### src/rtl/pipe_skid_stage_pkg.sv
// Shared types and constants for the valid/ready skid-buffer pipeline stage.
package pipe_skid_stage_pkg;

   typedef enum logic [1:0] {
      ST_EMPTY = 2'd0,
      ST_BUSY  = 2'd1,
      ST_FULL  = 2'd2
   } state_e;

   localparam logic [1:0] LVL_EMPTY = 2'd0;
   localparam logic [1:0] LVL_ONE   = 2'd1;
   localparam logic [1:0] LVL_TWO   = 2'd2;

   localparam int DEF_WIDTH = 32;

   function automatic logic [1:0] level_of(input state_e s);
      case (s)
         ST_BUSY: return LVL_ONE;
         ST_FULL: return LVL_TWO;
         default: return LVL_EMPTY;
      endcase
   endfunction

endpackage

### src/rtl/pipe_skid_stage_reg_ld.sv
// Load-enabled register with asynchronous active-high reset to a parameterised value.
module pipe_reg_ld
   import pipe_skid_stage_pkg::*;
#(
   parameter int               WIDTH   = DEF_WIDTH,
   parameter logic [WIDTH-1:0] RST_VAL = '0
) (
   input  logic             clk,
   input  logic             rst,
   input  logic             ld_i,
   input  logic [WIDTH-1:0] d_i,
   output logic [WIDTH-1:0] q_o
);

   logic [WIDTH-1:0] data_q;

   // NOTE: the payload register is reset on purpose so m_data reads a known
   // value out of reset; a plain datapath register would normally skip this.
   always_ff @(posedge clk or posedge rst) begin
      if (rst) begin
         data_q <= RST_VAL;
      end else if (ld_i) begin
         // NOTE: non-blocking so every flop samples pre-edge values.
         data_q <= d_i;
      end
   end

   assign q_o = data_q;

endmodule

### src/rtl/pipe_skid_stage.sv
// Full-throughput valid/ready register slice with a one-entry skid buffer;
// s_ready, m_valid and m_data all come straight from flops.
module pipe_skid_stage
   import pipe_skid_stage_pkg::*;
#(
   parameter int               WIDTH    = DEF_WIDTH,
   parameter logic [WIDTH-1:0] RST_DATA = '0,
   parameter int               CNT_W    = 16
) (
   input  logic             clk,
   input  logic             rst,
   input  logic             flush,
   input  logic             s_valid,
   output logic             s_ready,
   input  logic [WIDTH-1:0] s_data,
   output logic             m_valid,
   input  logic             m_ready,
   output logic [WIDTH-1:0] m_data,
   output logic [1:0]       level,
   output logic [CNT_W-1:0] stall_cnt
);

   localparam logic [CNT_W-1:0] STALL_MAX = '1;
   localparam logic [CNT_W-1:0] STALL_ONE = {{(CNT_W-1){1'b0}}, 1'b1};

   state_e           state_q, state_d;
   logic             s_ready_q, s_ready_d;
   logic             m_valid_q, m_valid_d;
   logic [CNT_W-1:0] stall_q, stall_d;

   logic             s_fire, m_fire;
   logic             main_ld, skid_ld, main_from_skid;
   logic [WIDTH-1:0] main_d, main_q, skid_q;

   assign s_fire = s_valid & s_ready_q;
   assign m_fire = m_valid_q & m_ready;

   always_comb begin
      // NOTE: every output of this block gets a default first, so no path
      // through the case can leave one unassigned and infer a latch.
      state_d        = state_q;
      main_ld        = 1'b0;
      skid_ld        = 1'b0;
      main_from_skid = 1'b0;
      unique case (state_q)
         ST_EMPTY: begin
            if (s_fire) begin
               state_d = ST_BUSY;
               main_ld = 1'b1;
            end
         end
         ST_BUSY: begin
            if (s_fire && m_fire) begin
               main_ld = 1'b1;
            end else if (s_fire) begin
               state_d = ST_FULL;
               skid_ld = 1'b1;
            end else if (m_fire) begin
               state_d = ST_EMPTY;
            end
         end
         ST_FULL: begin
            if (m_fire) begin
               state_d        = ST_BUSY;
               main_ld        = 1'b1;
               main_from_skid = 1'b1;
            end
         end
         default: state_d = ST_EMPTY;
      endcase
      // Flush drops everything held plus any word accepted this cycle; data
      // registers keep their contents, only the occupancy is forgotten.
      if (flush) begin
         state_d = ST_EMPTY;
         main_ld = 1'b0;
         skid_ld = 1'b0;
      end
   end

   assign s_ready_d = (state_d != ST_FULL);
   assign m_valid_d = (state_d != ST_EMPTY);
   assign stall_d   = (m_valid_q && !m_ready && stall_q != STALL_MAX) ? stall_q + STALL_ONE
                                                                      : stall_q;

   always_ff @(posedge clk or posedge rst) begin
      if (rst) begin
         state_q   <= ST_EMPTY;
         s_ready_q <= 1'b0;
         m_valid_q <= 1'b0;
         stall_q   <= '0;
      end else begin
         state_q   <= state_d;
         s_ready_q <= s_ready_d;
         m_valid_q <= m_valid_d;
         stall_q   <= stall_d;
      end
   end

   assign main_d = main_from_skid ? skid_q : s_data;

   pipe_reg_ld #(.WIDTH(WIDTH), .RST_VAL(RST_DATA)) u_main (
      .clk  (clk),
      .rst  (rst),
      .ld_i (main_ld),
      .d_i  (main_d),
      .q_o  (main_q)
   );

   pipe_reg_ld #(.WIDTH(WIDTH), .RST_VAL(RST_DATA)) u_skid (
      .clk  (clk),
      .rst  (rst),
      .ld_i (skid_ld),
      .d_i  (s_data),
      .q_o  (skid_q)
   );

   assign s_ready   = s_ready_q;
   assign m_valid   = m_valid_q;
   assign m_data    = main_q;
   assign level     = level_of(state_q);
   assign stall_cnt = stall_q;

   a_s_hold : assert property (@(posedge clk) disable iff (rst)
      (s_valid && !s_ready_q) |=> (s_valid && $stable(s_data)));

   a_m_hold : assert property (@(posedge clk) disable iff (rst)
      (m_valid_q && !m_ready && !flush) |=> (m_valid_q && $stable(main_q)));

endmodule

### config.mk
export PLATFORM = ihp-sg13g2
export DESIGN_NAME = pipe_skid_stage
export DESIGN_NICKNAME = d
export VERILOG_FILES = /design/src/rtl/pipe_skid_stage_pkg.sv /design/src/rtl/pipe_skid_stage_reg_ld.sv /design/src/rtl/pipe_skid_stage.sv
export SDC_FILE = /design/constraint.sdc
export NUM_CORES = 1
export LEC_CHECK = 0
export BUFFER_PORTS_ARGS = -buffer_cell sg13g2_buf_2
export CAP_MARGIN = 40
export CELL_PAD_IN_SITES_DETAIL_PLACEMENT = 1
export CELL_PAD_IN_SITES_GLOBAL_PLACEMENT = 2
export CORE_ASPECT_RATIO = 1.25
export CORE_MARGIN = 30
export CORE_UTILIZATION = 42
export CTS_CLUSTER_DIAMETER = 30
export DETAILED_ROUTE_END_ITERATION = 12
export PLACE_DENSITY = 0.95
export SLEW_MARGIN = 20
export SYNTH_ARGS = -nofsm -noshare
export SYNTH_HDL_FRONTEND = slang
export SYNTH_SLANG_ARGS = --single-unit
### constraint.sdc
create_clock -name clk -period 4.5 [get_ports clk]
set_clock_uncertainty 0.2 [all_clocks]
set_input_delay 0.9 -clock clk [delete_from_list [all_inputs] [get_ports clk]]
set_output_delay 0.9 -clock clk [all_outputs]
set_load 0.005 [all_outputs]
### ihp-sg13g2_excerpts/config.mk
# Excerpt of ihp-sg13g2/config.mk
# The design's config.mk overrides what is set with ?=.
export DONT_USE_CELLS += \
sg13g2_lgcp_1 \
sg13g2_sighold \
sg13g2_slgcp_1 \
sg13g2_dfrbp_2
export IO_PLACER_V ?= Metal2
export IO_PLACER_H ?= Metal3
export CORE_MARGIN ?= 17.5
export PLACE_DENSITY ?= 0.65
export MIN_ROUTING_LAYER    ?= Metal2
export MAX_ROUTING_LAYER    ?= Metal5
### ihp-sg13g2_excerpts/tech.lef
# Excerpt of ihp-sg13g2/lef/sg13g2_tech.lef
LAYER Metal1
  TYPE ROUTING ;
  DIRECTION HORIZONTAL ;
  PITCH 0.42 ;
  WIDTH 0.16 ;
END Metal1
LAYER Metal2
  TYPE ROUTING ;
  DIRECTION VERTICAL ;
  PITCH 0.48 ;
  WIDTH 0.20 ;
END Metal2
LAYER Metal3
  TYPE ROUTING ;
  DIRECTION HORIZONTAL ;
  PITCH 0.42 ;
  WIDTH 0.20 ;
END Metal3
LAYER Metal4
  TYPE ROUTING ;
  DIRECTION VERTICAL ;
  PITCH 0.48 ;
  WIDTH 0.20 ;
END Metal4
LAYER Metal5
  TYPE ROUTING ;
  DIRECTION HORIZONTAL ;
  PITCH 0.42 ;
  WIDTH 0.20 ;
END Metal5
# Excerpt of ihp-sg13g2/lef/sg13g2_stdcell.lef
SITE CoreSite
  CLASS CORE ;
  SIZE 0.48 BY 3.78 ;
END CoreSite
### ihp-sg13g2_excerpts/setRC.tcl
# Excerpt of ihp-sg13g2/setRC.tcl
# Resistance in kohm and capacitance in pF, per um of wire. Final timing uses extracted values instead.
set_layer_rc -layer Metal2 -resistance 2.53519E-03 -capacitance 1.69121E-04
set_layer_rc -layer Metal3 -resistance 1.54329E-03 -capacitance 1.82832E-04
set_layer_rc -layer Metal4 -resistance 6.31424E-04 -capacitance 1.66454E-04
set_layer_rc -layer Metal5 -resistance 6.84051E-04 -capacitance 8.57431E-05
set_wire_rc -signal -resistance 2.07259E-03 -capacitance 1.73072E-04
set_wire_rc -clock -resistance 2.48603E-03 -capacitance 1.44812E-04
### ihp-sg13g2_excerpts/cells.lib
/* Excerpt of the cell library that the flow read, with its values unchanged. Cells: for some kinds
   of gate, the type with the most total area after synthesis of run 1. Some cells of the worst
   setup path after synthesis of run 1 are included. Delay tables are given for some arcs of that
   path, cut to the rows and columns near its slews and loads. Where several tables fit an arc's
   edges, the slowest sets its delay; tables that set no delay on this path are left out. The other
   tables are samples, cut to their first index points. Other cells, attributes and tables are
   omitted. */
/* ihp-sg13g2/lib/sg13g2_stdcell_typ_1p20V_25C.lib */
library (sg13g2_stdcell_typ_1p20V_25C) {
  delay_model : table_lookup;
  capacitive_load_unit (1,pf);
  leakage_power_unit : "1pW";
  time_unit : "1ns";
  voltage_unit : "1V";
  input_threshold_pct_fall : 50;
  input_threshold_pct_rise : 50;
  nom_temperature : 25;
  nom_voltage : 1.2;
  output_threshold_pct_fall : 50;
  output_threshold_pct_rise : 50;
  slew_lower_threshold_pct_fall : 20;
  slew_lower_threshold_pct_rise : 20;
  slew_upper_threshold_pct_fall : 80;
  slew_upper_threshold_pct_rise : 80;
  operating_conditions (sg13g2_stdcell_typ_1p20V_25C) {
    process : 1;
    temperature : 25;
    voltage : 1.2;
  }
  power_lut_template (POWER_7x7ds1) {
    variable_1 : input_transition_time;
    variable_2 : total_output_net_capacitance;
  }
  lu_table_template (TIMING_DELAY_7x7ds1) {
    variable_1 : input_net_transition;
    variable_2 : total_output_net_capacitance;
  }
  power_lut_template (passive_POWER_7x1ds1) {
    variable_1 : input_transition_time;
  }
  cell (sg13g2_a21o_1) {
    area : 12.7008;
    pin (X) {
      direction : "output";
      function : "((A1*A2)+B1)";
      max_capacitance : 0.3;
      timing () {
        related_pin : "A2";
        timing_sense : positive_unate;
        timing_type : combinational;
        when : "!B1";
        cell_fall (TIMING_DELAY_7x7ds1) {
          index_1 ("0.0186, 0.0966, 0.174");
          index_2 ("0.001, 0.0234");
          values ( \
            "0.100553, 0.165033", \
            "0.131804, 0.196942", \
            "0.153553, 0.220067" \
          );
        }
      }
    }
    pin (A1) {
      direction : "input";
      capacitance : 0.00271758;
    }
    pin (A2) {
      direction : "input";
      capacitance : 0.00280734;
    }
    pin (B1) {
      direction : "input";
      capacitance : 0.00263163;
    }
  }
  cell (sg13g2_a21oi_1) {
    area : 9.072;
    cell_leakage_power : 114.477;
    pin (Y) {
      direction : "output";
      function : "!((A1*A2)+B1)";
      max_capacitance : 0.3;
    }
    pin (A1) {
      direction : "input";
      capacitance : 0.00301392;
    }
    pin (A2) {
      direction : "input";
      capacitance : 0.00304949;
    }
    pin (B1) {
      direction : "input";
      capacitance : 0.00287829;
    }
  }
  cell (sg13g2_a21oi_2) {
    area : 14.5152;
    pin (Y) {
      direction : "output";
      function : "!((A1*A2)+B1)";
      max_capacitance : 0.6;
      timing () {
        related_pin : "A2";
        timing_sense : negative_unate;
        timing_type : combinational;
        cell_rise (TIMING_DELAY_7x7ds1) {
          index_1 ("0.0186, 0.0966, 0.174");
          index_2 ("0.001, 0.0468");
          values ( \
            "0.0509954, 0.185723", \
            "0.0785486, 0.218856", \
            "0.0945351, 0.246691" \
          );
        }
      }
    }
    pin (A1) {
      direction : "input";
      capacitance : 0.00581304;
    }
    pin (A2) {
      direction : "input";
      capacitance : 0.00608028;
    }
    pin (B1) {
      direction : "input";
      capacitance : 0.00564011;
    }
  }
  cell (sg13g2_buf_1) {
    area : 7.2576;
    pin (X) {
      direction : "output";
      function : "A";
      max_capacitance : 0.3;
      timing () {
        related_pin : "A";
        timing_sense : positive_unate;
        timing_type : combinational;
        cell_rise (TIMING_DELAY_7x7ds1) {
          index_1 ("0.0186, 0.0966, 0.174");
          index_2 ("0.039, 0.0648");
          values ( \
            "0.158891, 0.230819", \
            "0.192875, 0.26469", \
            "0.214343, 0.286279" \
          );
        }
      }
    }
    pin (A) {
      direction : "input";
      capacitance : 0.00226339;
    }
  }
  cell (sg13g2_buf_2) {
    area : 9.072;
    cell_leakage_power : 181.545;
    pin (X) {
      direction : "output";
      function : "A";
      max_capacitance : 0.6;
    }
    pin (A) {
      direction : "input";
      capacitance : 0.00261926;
    }
  }
  cell (sg13g2_dfrbpq_1) {
    area : 48.9888;
    cell_leakage_power : 510.516;
    pin (Q) {
      direction : "output";
      function : "IQ";
      max_capacitance : 0.3;
    }
    pin (CLK) {
      direction : "input";
      capacitance : 0.00276968;
      internal_power () {
        rise_power (passive_POWER_7x1ds1) {
          index_1 ("0.0186, 0.0966");
          values ( \
            "0.0110468, 0.0106605" \
          );
        }
      }
    }
    pin (D) {
      direction : "input";
      capacitance : 0.00141962;
    }
    pin (RESET_B) {
      direction : "input";
      capacitance : 0.00508666;
    }
    ff (IQ,IQN) {
      clear : "RESET_B'";
      clocked_on : "CLK";
      next_state : "D";
    }
  }
  cell (sg13g2_mux2_1) {
    area : 18.144;
    cell_leakage_power : 246.339;
    pin (X) {
      direction : "output";
      function : "(!S*A0)+(S*A1)";
      max_capacitance : 0.3;
      timing () {
        related_pin : "S";
        timing_sense : negative_unate;
        timing_type : combinational;
        when : "(A0 * !A1)";
        cell_fall (TIMING_DELAY_7x7ds1) {
          index_1 ("0.0966, 0.174, 0.3294");
          index_2 ("0.001, 0.0234");
          values ( \
            "0.171992, 0.237997", \
            "0.193266, 0.259153", \
            "0.223782, 0.289763" \
          );
        }
      }
      internal_power () {
        related_pin : "S";
        rise_power (POWER_7x7ds1) {
          index_1 ("0.0186, 0.0966, 0.174");
          index_2 ("0.001, 0.0234, 0.039");
          values ( \
            "0.00907677, 0.00945737, 0.00948487", \
            "0.00898543, 0.00934673, 0.00940513", \
            "0.00895423, 0.00924473, 0.00930633" \
          );
        }
      }
    }
    pin (A0) {
      direction : "input";
      capacitance : 0.00278055;
    }
    pin (A1) {
      direction : "input";
      capacitance : 0.00288461;
    }
    pin (S) {
      direction : "input";
      capacitance : 0.00505031;
    }
  }
  cell (sg13g2_nand2_1) {
    area : 7.2576;
    pin (Y) {
      direction : "output";
      function : "!(A*B)";
      max_capacitance : 0.3;
      timing () {
        related_pin : "A";
        timing_sense : negative_unate;
        timing_type : combinational;
        cell_fall (TIMING_DELAY_7x7ds1) {
          index_1 ("0.0186, 0.0966");
          index_2 ("0.001, 0.0234");
          values ( \
            "0.0301493, 0.124142", \
            "0.0529312, 0.165599" \
          );
        }
      }
    }
    pin (A) {
      direction : "input";
      capacitance : 0.00288593;
    }
    pin (B) {
      direction : "input";
      capacitance : 0.00297812;
    }
  }
  cell (sg13g2_nor2_1) {
    area : 7.2576;
    cell_leakage_power : 82.9235;
    pin (Y) {
      direction : "output";
      function : "!(A+B)";
      max_capacitance : 0.3;
    }
    pin (A) {
      direction : "input";
      capacitance : 0.00304068;
    }
    pin (B) {
      direction : "input";
      capacitance : 0.00291906;
    }
  }
}
# [Use of the excerpt's cells after synthesis of run 1]
[synth_cell_usage] cell_type="dfrbpq_1" count=84 total_area_um2=4115.1
[synth_cell_usage] cell_type="mux2_1" count=99 total_area_um2=1796.3
[synth_cell_usage] cell_type="a21oi_1" count=12 total_area_um2=108.9
[synth_cell_usage] cell_type="nor2_1" count=10 total_area_um2=72.6
[synth_cell_usage] cell_type="buf_2" count=7 total_area_um2=63.5
[synth_cell_usage] cell_type="nand2_1" count=8 total_area_um2=58.1
[synth_cell_usage] cell_type="a21o_1" count=4 total_area_um2=50.8
[synth_cell_usage] cell_type="buf_1" count=4 total_area_um2=29.0
[synth_cell_usage] cell_type="a21oi_2" count=1 total_area_um2=14.5
[synth_cell_usage] cell_type="types not in the excerpt (18)" count=49 total_area_um2=479.0
[synth_cell_usage] cell_type="total" count=278 total_area_um2=6787.7

# [Slew, load and delay along the worst setup path after synthesis of run 1]
# No wires, ideal clock.
[synth_launch] path_type="input-to-reg" port_arrival_ns=0.9000
[synth_path_arcs] cell_type="nand2_1" arc="A -> Y" edges="rise -> fall" input_transition_ns=0.0000 load_cap_pF=0.0164 cell_delay_ns=0.0863 out_arrival_ns=0.9863
[synth_path_arcs] cell_type="a21o_1" arc="A2 -> X" edges="fall -> fall" input_transition_ns=0.1054 load_cap_pF=0.0060 cell_delay_ns=0.1488 out_arrival_ns=1.1351
[synth_path_arcs] cell_type="a21oi_2" arc="A2 -> Y" edges="fall -> rise" input_transition_ns=0.0369 load_cap_pF=0.0171 cell_delay_ns=0.1052 out_arrival_ns=1.2403
[synth_path_arcs] cell_type="buf_1" arc="A -> X" edges="rise -> rise" input_transition_ns=0.0968 load_cap_pF=0.0510 cell_delay_ns=0.2262 out_arrival_ns=1.4665
[synth_path_arcs] cell_type="mux2_1" arc="S -> X" edges="rise -> fall" input_transition_ns=0.2150 load_cap_pF=0.0014 cell_delay_ns=0.2026 out_arrival_ns=1.6691
[synth_capture] t_arrival_ns=1.6691 required_time_ns=4.1782 setup_slack_ns=2.5091

==> impl_metrics.tcl, run 1 <==
set metrics [dict create \
    outcome "finished with violations" \
    failed_checks "fanout limit" \
    routed_wirelength_um 13910 \
    antenna_found_initial 0 \
    io_buffers 88 \
    gp_congestion 0.5477 \
    final.setup.worst_slack_ns 2.179 \
    ys_seq_elements 84 \
    post-route-min-period_ns 2.321 \
    power_switching_uw 439.2 \
    critPathBufInv 3 \
    power_mw 2.472 \
    setup-tns-final_ns 0 \
    cts-resized-gates 0 \
    layout-drive-gt1-share_pct 26.34 \
    cp.arrival_ns 2.30 \
    worst-setup-path-type "in2reg" \
    grt_start_max_net_pins 17 \
    initial_core_util_pct 42.84 \
    hold_viol_final 0 \
    row_count 37 \
    worstReg2RegStart "state_q[1]" \
    drv_fanout 1 \
    clockPowerShare_pct 31.7 \
    diodes 0 \
    hp-class "reg2reg" \
    cts_tree "built" \
    fin_area_sq_um 8497 \
    startpoint "m_ready" \
    layout_commonest_cell "mux2_1" \
    path_delay_family "buffers and inverters" \
    use_metal4_pct 0 \
    drt_pass1_iterations 4 \
    cts_setup_buffers 0 \
    core_area_sq_um 15840 \
    ir_drop_mv 1.981 \
    slew_violations 0 \
    ant_nets 0 \
    setup_viol 0 \
    htreeDepth 4 \
    slowest_stage "nor3_1" \
    synth_area_leader_cell "dfrbpq_1" \
    critPathMaxFanout 8 \
    relSlewSlack_pct 83.95 \
    synth_top_area_share_pct 60.63 \
    max_stage_delay_ns 0.36 \
    clk_pin_slew_ns 0.03 \
    area.growth.synth_to_final_pct 25.18 \
    first_global_vias 2795 \
    max-cap-violations 0 \
    syn_area_sq_um 6788 \
    die_area_sq_um 35110 \
    dp_cells 381 \
    p_int_mw 2.032 \
    seqPwrFrac_pct 56.5 \
    combPwrFrac_pct 11.9 \
    cellLeakagePower_nw 488.9 \
    fmax_mhz 430.9 \
    tapCellCount 0 \
    cts_root_buffer "buf_8" \
    overflow 0 \
    nNetsFinal 437 \
    die-height_um 202.1 \
    drcViolationCount 0 \
    swShare_pct 17.77 \
    synth-seq-area-share_pct 60.63 \
    grt_first_pass_wirelength_um 20820 \
    cts-buffers-inserted 17 \
    rsz0062_at_grt "false" \
    clockBufferDepth 2 \
    drt-initial-drc-count 95 \
    die_w_um 173.7 \
    min_period_over_period_pct 51.57 \
    ctsHoldBuffers 0 \
    final_cell_mix "mux2_1 (99), buf_2 (88), dfrbpq_1 (84), buf_1 (26), inv_1 (18)" \
    yosysWarnings 1 \
    track_usage_pct 5.348 \
    end_kind "flop" \
    cts.sinks 84 \
    hold_start "stall_cnt[6]" \
    synth.avg_cell_area_sq_um 24.42 \
    synthesis.instances 278 \
    p_per_area_nw_per_um2 290.9 \
    instances_no_fill 410 \
    hpwl_um 10790 \
    yosys-top-cells-area "dfrbpq_1 (61%), mux2_1 (26%), a21oi_1 (1.6%)" \
    grt_busiest_layer "Metal2" \
    viasPerCell 5.998 \
    routedWlPerCell_um 33.92 \
    pre_cts_slack_ns 1.837 \
    use_metal2_pct 13.25 \
    num_vias 2459 \
    path_cells "buf_2, nand2_1, nand2_1, nor3_1, buf_1, buf_1, mux2_1" \
    syn_nets 315 \
    fillers 953 \
    clock_latency_ns 0.30 \
    ys_types 27 \
    tightest_slew_ns 0.4025 \
    pin_count 89 \
    placed_cell_area_sq_um 7682 \
    metal3_usage_pct 8.636 \
    critPathLaunchType "input port" \
    required_ns 4.48 \
]
-- state kept, by name, indices dropped and copies added (netlist names) --
register,flops
u_main.q_o,32
u_skid.q_o,32
s_ready,1
stall_cnt,16
state_q,2
m_valid,1
-- metrics by stage --
| stage | utilization (%) | hold WS, ns |
|---|---|---|
| floorplan | - | 0.08367 |
| detailed placement | 48.49 | 0.09314 |
| global placement | 48.49 | 0.08889 |
| finish | 53.63 | 0.1022 |
| CTS | 53.63 | 0.1003 |
| global route | 53.63 | 0.1149 |
-- cells by family after synthesis --
kind of cell / share of synthesized area [%]
mux: 26.46
xor+xnor: 0.6415
buf+inv: 1.844
compound gates: 2.914
flops: 60.63
simple gates: 7.511
-- power groups by stage --
stage | Sequential (mW) | Combinational [mW] | Clock [mW]
after floorplan | 1.38 | 0.161 | 0
after global placement | 1.40 | 0.292 | 0
after detailed placement | 1.40 | 0.303 | 0
after CTS | 1.40 | 0.304 | 0.798
after global routing | 1.42 | 0.325 | 0.825
final | 1.40 | 0.293 | 0.783
-- area by class of cell --
cell class                      count  area (sq um)  area share (%)
Timing Repair Buffer              114         987.0           11.62
Clock inverter                     12         65.32          0.7687
Multi-Input combinational cell    177          2547           29.98
Sequential cell                    84          4115           48.43
Inverter                            6         32.66          0.3844
Clock buffer                       17         749.3           8.819
-- metal layers --
layer / wire (um) / up-vias
Metal4: 16 / 0
Metal5: 0 / -
Metal1: - / 1314
Metal3: 6359 / 6
Metal2: 7532 / 1139
-- final timing paths --
path                             endpoint  slack [ns]  depth (start not counted)
min                          stall_cnt[6]        0.10                          1
min in group asynchronous      state_q[0]        0.71                          2
max reg2reg                u_main.q_o[12]        2.56                          6
max                        u_skid.q_o[21]        2.18                          7
min reg2reg                  stall_cnt[6]        0.10                          1
max in group asynchronous  u_main.q_o[17]        2.64                          5
-- cells in the mapped netlist --
| library cell | instances |
|---|---|
| a21o_1 | 4 |
| a21oi_1 | 12 |
| a21oi_2 | 1 |
| a221oi_1 | 1 |
| and2_1 | 3 |
| and3_1 | 2 |
| and4_1 | 1 |
| buf_1 | 4 |
| buf_2 | 7 |
| dfrbpq_1 | 84 |
| inv_1 | 6 |
| mux2_1 | 99 |
| nand2_1 | 8 |
| nand2b_1 | 5 |
| nand3_1 | 7 |
| nand3b_1 | 1 |
| nand4_1 | 4 |
| nor2_1 | 10 |
| nor2_2 | 1 |
| nor2b_1 | 3 |
| nor2b_2 | 1 |
| nor3_1 | 5 |
| nor4_1 | 3 |
| o21ai_1 | 1 |
| or2_1 | 2 |
| xnor2_1 | 2 |
| xor2_1 | 1 |
Power figures use the tool's default switching activity.
==> run 2: changes to the inputs <==
Settings changed: CORE_UTILIZATION 42 to 35, PLACE_DENSITY 0.95 to 0.85.
Clock period 4.5 ns to 1.9 ns, I/O delays scaled along.
==> impl_metrics.tcl, run 2 (synthesis gave the netlist of run 1 again) <==
set metrics [dict create \
    post-route-min-period_ns 1.610 \
    setup-tns-final_ns 0 \
    clock_latency_ns 0.30 \
    slew_violations 0 \
    clockBufferDepth 2 \
    antenna_found_initial 0 \
    failed_checks "fanout limit" \
    die-height_um 215.7 \
    hpwl_um 11420 \
    ir_drop_mv 5.826 \
    die_w_um 184.6 \
    layout_commonest_cell "mux2_1" \
    io_buffers 88 \
    nNetsFinal 443 \
    p_per_area_nw_per_um2 682.6 \
    worstReg2RegStart "state_q[1]" \
    dp_cells 387 \
    path_cells "nor2b_2, nor2b_1, buf_8, buf_1, mux2_1, mux2_1" \
    drv_fanout 1 \
    hold_viol_final 0 \
    routedWlPerCell_um 34.45 \
    die_area_sq_um 39810 \
    instances_no_fill 416 \
    relSlewSlack_pct 86.53 \
    holdPathStages 2 \
    drt_pass1_iterations 4 \
    cellLeakagePower_nw 694.7 \
    startpoint "state_q[1]" \
    area.growth.synth_to_final_pct 26.62 \
    reg2reg_slack_ns 0.29 \
    cts.sinks 84 \
    initial_core_util_pct 35.37 \
    drt-initial-drc-count 79 \
    diodes 0 \
    worst-setup-path-type "reg2reg" \
    row_count 41 \
    viasPerCell 6.019 \
    max_stage_delay_ns 0.24 \
    critPathMaxFanout 8 \
    min_period_over_period_pct 84.73 \
    drcViolationCount 0 \
    cp.arrival_ns 1.58 \
    grt_first_pass_wirelength_um 21360 \
    r2r-end "u_main.q_o[19]" \
    critPathLaunchType "flop" \
    routed_wirelength_um 14330 \
    ctsHoldBuffers 0 \
    worst-path-stages 6 \
    overflow 0 \
    track_usage_pct 4.991 \
    first_global_vias 2798 \
    layout-drive-gt1-share_pct 28.61 \
    rr_worst_depth 6 \
    fmax_mhz 621.2 \
    end_kind "flop" \
    htreeDepth 4 \
    power_mw 5.867 \
    endpoint "u_main.q_o[19]" \
    ant_nets 0 \
    final_cell_mix "mux2_1 (99), buf_2 (95), dfrbpq_1 (84), buf_1 (22), inv_1 (17)" \
    setup_viol 0 \
    critPathBufInv 2 \
    cts_root_buffer "buf_8" \
    crit_top_cell "mux2_1" \
    clk_pin_slew_ns 0.03 \
    cts-buffers-inserted 17 \
    required_ns 1.87 \
    tapCellCount 0 \
    tightest_slew_ns 0.3379 \
    num_vias 2504 \
    pin_count 89 \
    cts-resized-gates 0 \
    hp-class "in2reg" \
    cts_tree "built" \
    rsz0062_at_grt "false" \
    outcome "finished with violations" \
    max-cap-violations 0 \
    cts_setup_buffers 0 \
    core_area_sq_um 19190 \
    path_delay_family "simple AND/OR/NAND/NOR gates" \
    grt_start_max_net_pins 17 \
    slowest_stage "dfrbpq_1" \
    gp_congestion 0.5241 \
]
==> run 2: layout make-up <==
cell class	count	area [sq um]
fillers	1217	10600
flip-flops and latches	84	4115
multi-input cells	177	2547
repair buffers	120	1083
clock buffers	17	749.3
clock inverters	12	65.32
inverters	6	34.47
==> run 2: layer usage <==
layer	vias up	global-route usage, %	share of wire, %	wire length [um]
Metal4	0	0	0.51	73
Metal5	-	0	0	0
Metal2	1151	13.45	60	8534
Metal1	1335	-	-	-
Metal3	18	7.228	40	5723
==> run 2: power by group <==
| group | total, mW | switching (mW) | internal (mW) |
|---|---|---|---|
| clock network | 1.85 | 0.569 | 1.28 |
| registers | 3.31 | 0.214 | 3.10 |
| logic | 0.707 | 0.263 | 0.445 |
| total | 5.87 | 1.05 | 4.82 |
==> run 2: worst min-delay path by stage <==
stage | start | end | slack [ns]
global route | flush | state_q[0] | 0.03
floorplan | stall_cnt[6] | stall_cnt[6] | 0.08
global placement | stall_cnt[6] | stall_cnt[6] | 0.1
CTS | flush | state_q[0] | 0.04
finish | flush | state_q[0] | 0.04
detailed placement | stall_cnt[11] | stall_cnt[11] | 0.11
==> run 2: stage by stage <==
stage	hold WS, ns	area, sq um	util (%)	worst slack (ns)
CTS	0.03601	8595	44.78	0.2737
global placement	0.09638	7780	40.54	0.2223
detailed placement	0.1056	7780	40.54	0.1890
global route	0.02921	8595	44.78	0.1956
finish	0.04305	8595	44.78	0.2902
floorplan	0.08367	6789	-	0.3802
==> run 3: changes to the inputs <==
Clock period 1.9 ns to 1.35 ns, I/O delays scaled along.
==> impl_metrics.tcl, run 3 (synthesis gave the netlist of run 1 again) <==
set metrics [dict create \
    die-height_um 215.7 \
    cts-buffers-inserted 17 \
    post-route-min-period_ns 1.304 \
    metal4_length_um 50 \
    cts.sinks 84 \
    routed_wirelength_um 15090 \
    drcViolationCount 0 \
    layout-drive-gt1-share_pct 29.16 \
    pin_count 89 \
    area.growth.synth_to_final_pct 43.17 \
    critPathBufInv 4 \
    wl_metal2_um 9087 \
    routedWlPerCell_um 30.99 \
    viasPerCell 5.649 \
    crit_top_cell "buf_8" \
    nNetsFinal 514 \
    worst-setup-path-type "in2reg" \
    max-cap-violations 0 \
    failed_checks "fanout limit" \
    htreeDepth 4 \
    ir_drop_mv 10.53 \
    gp_congestion 0.5360 \
    io_buffers 88 \
    drt_pass1_iterations 4 \
    rsz0062_at_grt "true" \
    core_area_sq_um 19190 \
    path_delay_family "buffers and inverters" \
    diodes 0 \
    path_cells "dlygate4sd3_1, buf_2, nor3_2, buf_8, buf_8, mux2_1" \
    row_count 41 \
    slowest_stage "dlygate4sd3_1" \
    first_global_vias 3117 \
    hpwl_um 11720 \
    num_vias 2751 \
    final_cell_mix "mux2_1 (99), buf_2 (98), dfrbpq_1 (83), buf_1 (43), dlygate4sd3_1 (33)" \
    drv_fanout 1 \
    required_ns 1.33 \
    critPathMaxFanout 8 \
    outcome "finished with violations" \
    track_usage_pct 5.201 \
    wl_metal3_um 5957 \
    tapCellCount 0 \
    relSlewSlack_pct 91.62 \
    min_period_over_period_pct 96.62 \
    fillers 1185 \
    layout_commonest_cell "mux2_1" \
    slew_violations 0 \
    end_kind "flop" \
    cellLeakagePower_nw 638.9 \
    overflow 0 \
    die_w_um 184.6 \
    final_util_pct 50.63 \
    ant_nets 0 \
    max_stage_delay_ns 0.36 \
    clk_pin_slew_ns 0.03 \
    initial_core_util_pct 35.37 \
    final.setup.worst_slack_ns 0.04568 \
    grt_first_pass_wirelength_um 22490 \
    regArea_sq_um 4117 \
    hold_viol_final 0 \
    die_area_sq_um 39810 \
    clockBufferDepth 2 \
    setup_viol 0 \
    drt-initial-drc-count 102 \
    hp-class "in2async" \
    p_per_area_nw_per_um2 864.8 \
    grt_start_max_net_pins 17 \
    critPathLaunchType "input port" \
    cp.arrival_ns 1.28 \
    cts_root_buffer "buf_8" \
    multi_input_area_sq_um 2573 \
    fmax_mhz 766.7 \
    clock_latency_ns 0.30 \
    tightest_slew_ns 0.2100 \
    cts_tree "built" \
    pre_cts_slack_ns -0.1386 \
    antenna_found_initial 0 \
]
## run 3: cell count changes in the layout (fill, tap and decap cells not counted), moves of 2 or more
| cell | change |
|---|---|
| nor3_1 | -2 |
| dlygate4sd3_1 | +33 |
| buf_16 | +2 |
| buf_2 | +3 |
| nor3_2 | +2 |
| buf_8 | +12 |
| buf_1 | +21 |
## run 3: cell type report
cell class              instances  share of cell area, %
flip-flops and latches         84                  42.36
clock inverters                12                 0.6721
clock buffers                  17                  7.711
multi-input cells             177                  26.47
repair buffers                191                  22.39
inverters                       6                 0.3921
## run 3: worst min-delay path, stage by stage
cell   delay [ns]
buf_2        0.07
inv_4        0.05
buf_2        0.10
## run 3: report_power, final
group	switching [mW]	internal [mW]
combinational	0.426	0.741
clock	0.808	1.80
sequential	0.268	4.36
total	1.50	6.90
## run 3: routing by layer
layer   GRT usage (%)  vias up  part of all wire (%)
Metal3          7.517       12                    39
Metal5              0        -                     0
Metal2          14.04     1260                    60
Metal4              0        0                  0.33
Metal1              -     1479                     -
## run 3: worst paths after layout
| check | startpoint | endpoint | slack [ns] | depth (start not counted) |
|---|---|---|---|---|
| setup / recovery | flush | u_skid.q_o[26] | 0.05 | 6 |
| hold / removal | rst | u_main.q_o[5] | 0.09 | 3 |
| setup reg to reg | state_q[1] | u_main.q_o[19] | 0.06 | 6 |
| hold reg to reg | stall_cnt[6] | stall_cnt[6] | 0.11 | 1 |
| max in group asynchronous | rst | u_main.q_o[22] | 0.58 | 4 |
| min in group clk | s_valid | m_valid | 0.11 | 4 |
## run 3: per-stage QoR
stage / hold slack [ns] / area (sq um) / instances / total power [mW] / TNS [ns]
global placement: 0.09467 / 8290 / 420 / 5.725 / -3.302
global route: 0.08257 / 9718 / 487 / 8.718 / -0.09996
finish: 0.09101 / 9718 / 487 / 8.404 / 0
CTS: 0.07445 / 9651 / 482 / 8.472 / 0
floorplan: 0.08367 / 6793 / 278 / 5.134 / -0.3263
detailed placement: 0.09987 / 8290 / 420 / 5.780 / -6.164
## run 3: what timing repair did
item | 4_1_cts | 5_1_grt
hold endpoints to repair | 34 | 0
setup buffers | 0 | 5
hold buffers | 33 | 0
resized for setup | 1 | 7
endpoints found under the setup margin | 14 | 40
pin swaps | 0 | 5
